===== src/rtl/pkg_serial.sv =====
// pkg_serial: shared state encoding and idle line level for the serial path
package pkg_serial;
   localparam logic S_IDLE = 1'b0;
   localparam logic S_SHIFT = 1'b1;
   localparam logic IDLE_LEVEL = 1'b0;
endpackage


===== src/rtl/piso_serializer.sv =====
// piso_serializer: valid/ready word loader with a one-word holding buffer
// feeding a shifter that drives one bit per clock towards the 1001 detector
module piso_serializer
   import pkg_serial::*;
#(
   parameter int WIDTH = 8,
   parameter bit MSB_FIRST = 1'b1
) (
   input  logic             clk,
   input  logic             reset,
   input  logic [WIDTH-1:0] data_in,
   input  logic             load_valid,
   output logic             load_ready,
   output logic             ser_out,
   output logic             ser_active,
   output logic             word_done
);
   localparam int CW = $clog2(WIDTH);
   logic             state;
   logic             hold_full;
   logic [WIDTH-1:0] hold_data;
   logic [WIDTH-2:0] sreg;
   logic [CW-1:0]    cnt;
   logic             accept;
   logic             xfer;
   assign load_ready = !hold_full;
   assign accept = load_valid && load_ready;
   // the buffer refills the shifter as the last bit leaves, so words abut
   assign xfer = hold_full && (state == S_IDLE || cnt == '0);
   always_ff @(posedge clk or posedge reset) begin
      if (reset) begin
         state      <= S_IDLE;
         hold_full  <= 1'b0;
         hold_data  <= '0;
         sreg       <= '0;
         cnt        <= '0;
         ser_out    <= IDLE_LEVEL;
         ser_active <= 1'b0;
         word_done  <= 1'b0;
      end else begin
         word_done <= state == S_SHIFT && cnt == '0;
         if (accept) begin
            hold_data <= data_in;
            hold_full <= 1'b1;
         end else if (xfer) begin
            hold_full <= 1'b0;
         end
         if (xfer) begin
            ser_out    <= MSB_FIRST ? hold_data[WIDTH-1] : hold_data[0];
            sreg       <= MSB_FIRST ? hold_data[WIDTH-2:0] : hold_data[WIDTH-1:1];
            cnt        <= CW'(WIDTH - 1);
            state      <= S_SHIFT;
            ser_active <= 1'b1;
         end else if (state == S_SHIFT && cnt != '0) begin
            ser_out <= MSB_FIRST ? sreg[WIDTH-2] : sreg[0];
            sreg    <= MSB_FIRST ? sreg << 1 : sreg >> 1;
            cnt     <= cnt - 1'b1;
         end else if (state == S_SHIFT) begin
            ser_out    <= IDLE_LEVEL;
            ser_active <= 1'b0;
            state      <= S_IDLE;
         end
      end
   end
endmodule


===== config.mk =====
export PLATFORM = ihp-sg13g2
export DESIGN_NAME = piso_serializer
export DESIGN_NICKNAME = d
export VERILOG_FILES = /design/src/rtl/pkg_serial.sv /design/src/rtl/piso_serializer.sv
export SDC_FILE = /design/constraint.sdc
export NUM_CORES = 1
export LEC_CHECK = 0
export BUFFER_PORTS_ARGS = -buffer_cell sg13g2_buf_1
export CAP_MARGIN = 20
export CORE_MARGIN = 25
export CORE_UTILIZATION = 42
export CTS_CLUSTER_DIAMETER = 40
export DETAILED_ROUTE_END_ITERATION = 12
export PLACE_DENSITY = 0.7
export SETUP_SLACK_MARGIN = 0.1
export SLEW_MARGIN = 15
export SYNTH_ARGS = -nofsm -noshare
export SYNTH_HDL_FRONTEND = slang
export SYNTH_SLANG_ARGS = --single-unit

===== constraint.sdc =====
create_clock -name clk -period 2.3 [get_ports clk]
set_input_delay 0.69 -clock clk [delete_from_list [all_inputs] [get_ports clk]]
set_output_delay 0.69 -clock clk [all_outputs]
set_load 0.1 [all_outputs]

Word-level counts from Yosys, hierarchy flattened. Index checks and enable logic that the tools add are counted.

Register bits after elaboration: 23. Bits of input ports: 11. Output and inout bits: 4. Word-level logic and storage cells: 37.

Add/subtract/negate cells: 1. Equality and inequality tests: 1. Multiplexer cells: 13. Bitwise logic cells: 1. Reductions and logical operators: 13.

Operators by type and width (count): $mux 7 (2); $mux 1 (9); $mux 3 (2); $reduce_bool 2->1 (3); $reduce_bool 3->1 (2); $logic_and 1x1->1 (4); $logic_not 3->1 (1); $sub 3x1->3 const B (1); $ne 2x2->1 const B (1); $reduce_and 2->1 (1); $logic_not 1->1 (1); $logic_or 1x1->1 (1); $not 1->1 (1).

Depth between registers and ports, before layout. Gate-level depths: netlist (run 1).

Word-level depth: 5. Depth in mapped cells: 4. Mapped depth without buffers: 3.

Worst setup path before layout (run 1). Ideal clock, no wire load.

Path kind: register -> output. Start: register hold_full. End: output port load_ready. Arrival time: 0.683 ns. Data required time: 1.610 ns. Slack: 0.927 ns. Stages on the path, launching flop included: 3. Path buffers: 1. Path through: dfrbpq_1 > buf_2 > inv_1.

Word-level cells in the longest chain between the ends: 1.

RTL lines: start: declaration (RTL line piso_serializer.sv:20) `logic hold_full;`; start signal: assignment (RTL line piso_serializer.sv:33) `hold_full <= 1'b0;`; start signal: assignment (RTL line piso_serializer.sv:44) `hold_full <= 1'b1;`; start signal: assignment (RTL line piso_serializer.sv:46) `hold_full <= 1'b0;`; $logic_not 1->1 (RTL line piso_serializer.sv:26) `assign load_ready = !hold_full;`; end: declaration (RTL line piso_serializer.sv:13) `output logic load_ready,`.

Every way passes these cells.

Worst setup path after layout (run 1). Same ends and word-level chain as after synthesis.

==> reports/qor.yml, run 1 <==
grt.overflow.total: 0
rsz0062_at_grt: "no"
cts_max_level: 2
grt_max_degree: 9
ys_seq_area_share_pct: 62.3
crit_path_end: "load_ready"
grt_pass1_vias: 655
synth_seq_cells: 23
skew_ns: 0.00363
hold_path.class: "reg2reg"
antenna_found_initial: 0
hold_viol_final: 0
reg2reg_slack_ns: 1.33
place_hpwl_um: 1980
n_fill_cell: 226
r2r_end: "hold_data[4]$_DFFE_PP0P_"
r2r_start: "hold_full$_DFFE_PP0P_"
clock_latency_ns: 0.20
port_buffers: 14
power_density_mw_per_mm2: 778
coreArea_mm2: 0.00392
vias_per_cell: 6.01
dieArea_mm2: 0.0134
setup-tns-final_ns: 0
drt-total-wl_um: 2680
register_area_mm2: 0.00113
start_kind: "flop"
drc_errors: 0
synth_nets: 88
critPathBufInv: 2
drive_gt1_share_pct: 6.06
track_usage_pct: 3.02
max_stage_delay_ns: 0.38
cts_hold_buf: 0
grt_first_pass_wirelength_um: 4310
finalCriticalPeriod_ns: 1.69
ios: 15
synth_top_area_share_pct: 62.3
cts_buffer_depth: 2
antenna_cells: 0
cts_resized: 0
gp_congestion: 0.442
cts_buffers: 5
cts_setup_buffers: 0
ant_nets: 0
dpl_cell_area_mm2: 0.00190
ys_warn_count: 1
first_pass_iters: 3
rows: 16
nWellTaps: 0
root_buffer: "buf_2"
cts_tree: "done"
r2r.worst_path.cells: 3
finalCritPeriodShare_pct: 73.6
fin_nets: 111
cp.depth: 2
critPathMaxFanout: 8
yosys.cell_types.count: 16
worstSetupPathType: "reg2out"
tightest_slew_ns: 0.427
synth_top_area_cell: "dfrbpq_1"
cts.sinks: 23
outcome: "finished clean"
synth_top_cells_by_area: "dfrbpq_1 62%, mux2_1 20%, o21ai_1 3.0%, a22oi_1 1.8%, nand2_1 1.6%"
setup_viol: 0
drt_iter0_markers: 35
die_h_um: 116
final_util_pct: 49.7
slowest_stage: "buf_1"
post_drt_wl_per_cell_um: 27.1
critPathTopFamily: "buffers and inverters"
path_cells: "inv_1, buf_1"
holdWs_ns: 0.302
syn_area_mm2: 0.00181
vias: 595
avgSynthCellArea_um2: 23.5
drv_slew: 0
cp-end-kind: "primary output"
peakVddDrop_uv: 4420
slew_headroom_pct: 83.0
netlist_instances: 77
max_freq_mhz: 591
finish.instance_area_mm2: 0.00195
arrival_ns: 1.00
start_util_pct: 46.2
cap_violations: 0
required_ns: 1.61
area_growth_pct: 7.72
die_w_um: 116
clkTransAtPathRegs_ns: 0.07
critPathLaunch: "hold_full$_DFFE_PP0P_"
drv_fanout: 0
multi_input_area_um2: 604
power.static_leakage_nw: 132
[sequential cells by signal (all words and copies together) (netlist names)]
name	count
ser_out	1
hold_full	1
sreg	7
word_done	1
ser_active	1
hold_data	8
cnt	3
state	1
[metrics by stage]
step	worst slack (ns)	total power, mW	cells
3_5_place_dp	0.832	1.40	93
3_3_place_gp	0.848	1.39	93
6_report	0.607	1.52	99
4_1_cts	0.586	1.53	99
5_1_grt	0.508	1.60	99
2_1_floorplan	0.927	1.33	77
[tightest hold or removal path, delay by kind of cell (launching register included)]
family,cells,cell delay [ns]
AO/OA/AOI/OAI,1,0.05
AND/OR/NAND/NOR,1,0.04
flip-flops,1,0.19
[cells in the mapped netlist]
library cell,number
buf_2,2
o21ai_1,6
a21o_1,2
nand2_2,1
buf_8,1
nor2b_1,1
buf_4,1
inv_1,4
and2_1,3
or3_1,1
a21oi_1,2
nand2_1,4
dfrbpq_1,23
mux2_1,20
a22oi_1,3
nor2_1,3
[logic make-up after synthesis]
logic type | count (synthesis) | share of synthesized area [%]
muxes | 20 | 20.1
DFF | 23 | 62.3
and+or+nand+nor | 13 | 6.12
AOI/OAI and AO/OA | 13 | 7.22
buffers and inverters | 8 | 4.31
[metal layers]
metal	vias up	wire, um	track usage, %
Metal1	328	-	-
Metal2	263	1510	8.10
Metal3	4	1150	4.41
Metal4	0	17	0
Metal5	-	0	0
[cells in the final DEF (no fill, tap or decap)]
master	synthesis	final
mux2_1	20	20
o21ai_1	6	6
or3_1	1	1
nand2_2	1	1
buf_1	0	20
inv_1	4	5
nand2_1	4	4
dfrbpq_1	23	23
and2_1	3	3
nor2_1	3	3
a22oi_1	3	3
a21o_1	2	2
a21oi_1	2	2
buf_2	2	5
nor2b_1	1	1
[worst min-delay path by stage]
stage / from / to / slack, ns / cells after the start
finish: hold_data[0]$_DFFE_PP0P_ / sreg[0]$_DFFE_PP0P_ / 0.30 / 2
global route: hold_data[0]$_DFFE_PP0P_ / sreg[0]$_DFFE_PP0P_ / 0.33 / 2
CTS: hold_data[0]$_DFFE_PP0P_ / sreg[0]$_DFFE_PP0P_ / 0.31 / 2
detailed placement: ser_active$_DFFE_PP0P_ / ser_active$_DFFE_PP0P_ / 0.30 / 2
global placement: hold_data[7]$_DFFE_PP0P_ / ser_out$_DFFE_PP0P_ / 0.29 / 2
floorplan: hold_data[7]$_DFFE_PP0P_ / ser_out$_DFFE_PP0P_ / 0.27 / 2
[where the power goes]
group	internal (mW)	switching, mW
sequential	0.806	0.0787
combinational	0.230	0.275
clock	0.0448	0.0810
[layout make-up]
class / count / share of cell area [%]
clock inverter: 1 / 0.279
timing repair buffer: 20 / 7.45
sequential: 23 / 57.8
multi-input combinational: 46 / 31.0
clock buffer: 5 / 2.33
inverter: 4 / 1.12
Note: power is estimated with default switching activity, not from simulation.
==> run 2, diff against run 1 <==
- clock period: 2.3 -> 1.6 ns (I/O delays scaled with it)
==> reports/qor.yml, run 2 (synthesized netlist as in run 1, its figures left out) <==
dpl_cell_area_mm2: 0.00191  # +0.77%
hold_viol_final: 0  # unchanged
tightest_slew_ns: 0.429  # +0.00191 ns
drv_slew: 0  # unchanged
start_util_pct: 46.2  # unchanged
finalCritPeriodShare_pct: 82.8
coreArea_mm2: 0.00392  # unchanged
cts_tree: "done"
die_h_um: 116  # unchanged
drc_errors: 0  # unchanged
finish.instance_area_mm2: 0.00196  # +0.74%
post_drt_wl_per_cell_um: 26.4  # -2.5%
drt-total-wl_um: 2640  # -1.5%
top_register: "hold_data"
finalCriticalPeriod_ns: 1.32
ant_nets: 0  # unchanged
setup-tns-final_ns: 0  # unchanged
area_growth_pct: 8.53
power.static_leakage_nw: 131  # -0.34%
final_cell_mix: "23 x dfrbpq_1, 20 x mux2_1, 20 x buf_1"
drt_iter0_markers: 26  # -26%
worstSetupPathType: "reg2out"
rsz0062_at_grt: "no"
holdWs_ns: 0.308  # +0.00572 ns
largest_reg_flops: 8  # unchanged
dr_wl_metal3_um: 1130  # -2.0%
cap_violations: 0  # unchanged
critPathMaxFanout: 8  # unchanged
wl_metal2_um: 1510  # -0.53%
peakVddDrop_uv: 9120  # +110%
port_buffers: 14  # unchanged
skew_ns: 0.00620  # +0.00257 ns
vias_per_cell: 5.98  # -0.50%
cts_resized: 0  # unchanged
clkTransAtPathRegs_ns: 0.07  # about the same
ios: 15  # unchanged
nWellTaps: 0  # unchanged
antenna_cells: 0  # unchanged
finalNonFillerCells: 100  # +1.0%
cp-end-kind: "primary output"
cts_buffer_depth: 2  # unchanged
drv_fanout: 0  # unchanged
power_density_mw_per_mm2: 1120  # +43%
grt_first_pass_wirelength_um: 4320  # +0.19%
gp_congestion: 0.444  # +0.34%
place_hpwl_um: 1970  # -0.89%
max_freq_mhz: 755
setup_ws_ns: 0.276  # -0.331 ns
cts_setup_buffers: 0  # unchanged
pre_cts_slack_ns: 0.480  # -0.353 ns
cts.sinks: 23  # unchanged
root_buffer: "buf_2"
placed_cells_incl_taps: 94  # +1.1%
first_pass_iters: 4  # +1
cts_hold_buf: 0  # unchanged
fin_nets: 112  # +0.90%
start_kind: "flop"
die_w_um: 116  # unchanged
wl_metal4_um: 8  # -53%
grt_pass1_vias: 662  # +1.1%
dieArea_mm2: 0.0134  # unchanged
hold_path.class: "reg2reg"
reg_top3: "hold_data (8), sreg (7), cnt (3)"
arrival_ns: 0.84  # -0.16 ns
rows: 16  # unchanged
final_common_cell: "dfrbpq_1"
cts_max_level: 2  # unchanged
r2r.worst_path.cells: 3  # unchanged
required_ns: 1.12  # -0.49 ns
vias: 598  # +0.50%
drive_gt1_share_pct: 7.00  # +0.94 points
grt.overflow.total: 0  # unchanged
clock_latency_ns: 0.20  # about the same
hold_depth: 2  # unchanged
outcome: "finished clean"
track_usage_pct: 2.93  # -0.089 points
setup_viol: 0  # unchanged
reg2reg_slack_ns: 0.67  # -0.66 ns
slew_headroom_pct: 82.9  # about the same
antenna_found_initial: 0  # unchanged
cts_buffers: 5  # unchanged
grt_max_degree: 9  # unchanged
## run 2: changes by cell type in the layout (fill, tap and decap cells not counted), sizes merged
cell,previous run,this run
buf,25,26
## run 2: metal layers
metal / GRT usage, % / share of wire (%) / vias to the layer above
Metal1: - / - / 332
Metal5: 0 / 0 / -
Metal4: 0 / 0.30 / 0
Metal2: 8.03 / 57 / 262
Metal3: 4.15 / 43 / 4
## run 2: area by class of cell
class | count | area, um^2
fillers | 227 | 1960
flip-flops and latches | 23 | 1130
multi-input cells | 46 | 604
repair buffers | 21 | 160
clock buffers | 5 | 45.4
inverters | 4 | 21.8
clock inverters | 1 | 5.44
## run 2: through the flow
| step | power (mW) | util [%] |
|---|---|---|
| floorplan | 1.91 | - |
| global placement | 2.01 | 48.8 |
| detailed placement | 2.02 | 48.8 |
| CTS | 2.21 | 50.1 |
| global route | 2.31 | 50.1 |
| finish | 2.19 | 50.1 |
## run 2: path summary, 6_finish.rpt
path / start / endpoint
max in group asynchronous: reset / hold_data[5]$_DFFE_PP0P_
worst max register to register: cnt[0]$_DFFE_PP0P_ / sreg[6]$_DFFE_PP0P_
worst min register to register: ser_active$_DFFE_PP0P_ / ser_active$_DFFE_PP0P_
worst min-delay path: ser_active$_DFFE_PP0P_ / ser_active$_DFFE_PP0P_
min in group asynchronous: reset / hold_data[2]$_DFFE_PP0P_
worst max-delay path: hold_full$_DFFE_PP0P_ / load_ready
## run 2: power by group
| part | switching, mW | total, mW | internal, mW |
|---|---|---|---|
| combinational | 0.392 | 0.733 | 0.341 |
| clock | 0.122 | 0.187 | 0.0647 |
| sequential | 0.114 | 1.27 | 1.16 |
## run 2: worst max-delay path, cell delays in order (launching register included)
cell	delay (ns)
dfrbpq_1	0.31
inv_1	0.16
buf_4	0.18
==> run 3, diff against run 2 <==
- clock period: 1.6 -> 1.27 ns (I/O delays scaled with it)
==> reports/qor.yml, run 3 (synthesized netlist as in run 1, its figures left out) <==
outcome: "finished clean"
dieArea_mm2: 0.0134  # unchanged
cts_max_level: 2  # unchanged
port_buffers: 14  # unchanged
clkTransAtPathRegs_ns: 0.07  # about the same
hold_path.class: "reg2reg"
cts_hold_buf: 0  # unchanged
tightest_slew_ns: 0.236  # -0.193 ns
drive_gt1_share_pct: 12.0  # +5.0 points
cts_buffers: 5  # unchanged
reg_top3: "hold_data (8), sreg (7), cnt (3)"
hold_viol_final: 0  # unchanged
peakVddDrop_uv: 5310  # -42%
grt_pass1_vias: 639  # -3.5%
finish.instance_area_mm2: 0.00198  # +0.92%
place_hpwl_um: 1990  # +1.4%
drt-total-wl_um: 2640  # about the same
ant_nets: 0  # unchanged
area_growth_pct: 9.53
root_buffer: "buf_2"
top_register: "hold_data"
fin_nets: 112  # unchanged
first_pass_iters: 4  # unchanged
finalCriticalPeriod_ns: 1.04
ios: 15  # unchanged
antenna_cells: 0  # unchanged
setup_viol: 0  # unchanged
track_usage_pct: 2.94  # +0.0074 points
largest_reg_flops: 8  # unchanged
antenna_found_initial: 0  # unchanged
setup-tns-final_ns: 0  # unchanged
final_cell_mix: "22 x dfrbpq_1, 20 x mux2_1, 17 x buf_1"
cts_buffer_depth: 2  # unchanged
clock_latency_ns: 0.19  # about the same
worstSetupPathType: "reg2out"
finalCritPeriodShare_pct: 82.0
final_common_cell: "dfrbpq_1"
rows: 16  # unchanged
start_util_pct: 46.2  # unchanged
die_h_um: 116  # unchanged
critPathMaxFanout: 7  # -1
coreArea_mm2: 0.00392  # unchanged
dpl_cell_area_mm2: 0.00193  # +0.76%
vias_per_cell: 5.98  # unchanged
power.static_leakage_nw: 133  # +0.84%
rsz0062_at_grt: "no"
cts_tree: "done"
vias: 598  # unchanged
required_ns: 0.89  # -0.23 ns
drc_errors: 0  # unchanged
cp-end-kind: "primary output"
slew_headroom_pct: 90.6  # +7.7 points
start_kind: "flop"
arrival_ns: 0.66  # -0.18 ns
power_density_mw_per_mm2: 1410  # +26%
post_drt_wl_per_cell_um: 26.4  # about the same
drt_iter0_markers: 20  # -23%
die_w_um: 116  # unchanged
gp_congestion: 0.449  # +1.1%
cts_resized: 1  # +1
cap_violations: 0  # unchanged
drv_slew: 0  # unchanged
grt_max_degree: 9  # unchanged
grt_first_pass_wirelength_um: 4260  # -1.5%
nWellTaps: 0  # unchanged
drv_fanout: 0  # unchanged
max_freq_mhz: 960
skew_ns: 0.00722  # +0.00102 ns
cts_setup_buffers: 0  # unchanged
grt.overflow.total: 0  # unchanged
cts.sinks: 23  # unchanged
[run 3: stage by stage]
stage / power [mW] / setup WS, ns / hold slack (ns) / util (%) / cells
2_1_floorplan: 2.41 / 0.206 / 0.272 / - / 77
3_3_place_gp: 2.56 / 0.259 / 0.288 / 49.2 / 94
3_5_place_dp: 2.58 / 0.248 / 0.290 / 49.2 / 94
4_1_cts: 2.81 / 0.140 / 0.310 / 50.5 / 100
5_1_grt: 2.93 / 0.170 / 0.323 / 50.6 / 100
6_report: 2.79 / 0.228 / 0.309 / 50.6 / 100
[run 3: critical path, cell delays in order (launching register included)]
cell and delay (ns):
dfrbpq_2 0.26, inv_2 0.09, buf_8 0.12
[run 3: area by class of cell]
| class | instances | area, um^2 |
|---|---|---|
| repair buffers | 21 | 174 |
| clock buffers | 5 | 45.4 |
| clock inverters | 1 | 5.44 |
| flip-flops and latches | 23 | 1130 |
| inverters | 4 | 23.6 |
| multi-input cells | 46 | 604 |
| fillers | 214 | 1940 |
[run 3: path summary, 6_finish.rpt]
kind                            slack, ns  cells past startpoint                    from                        to
max in group asynchronous            0.55                      3                   reset        cnt[2]$_DFFE_PP0P_
worst min register to register       0.31                      2  ser_active$_DFFE_PP0P_    ser_active$_DFFE_PP0P_
worst max register to register       0.35                      3      cnt[0]$_DFFE_PP0P_       sreg[2]$_DFFE_PP0P_
worst max-delay path                 0.23                      2   hold_full$_DFFE_PP0P_                load_ready
worst min-delay path                 0.31                      2  ser_active$_DFFE_PP0P_    ser_active$_DFFE_PP0P_
min in group asynchronous            0.41                      2                   reset  hold_data[2]$_DFFE_PP0P_
[run 3: power by group]
group,switching [mW],total [mW],internal (mW)
registers,0.145,1.61,1.46
logic,0.497,0.953,0.455
clock network,0.148,0.230,0.0814
[run 3: routing by layer]
layer   vias to the layer above  share of wire, %  wire length (um)  GRT usage (%)
Metal1                      329                 -                 -              -
Metal2                      262                57              1510           8.06
Metal3                        7                42              1100           4.15
Metal4                        0               1.0                27              0
Metal5                        -                 0                 0              0
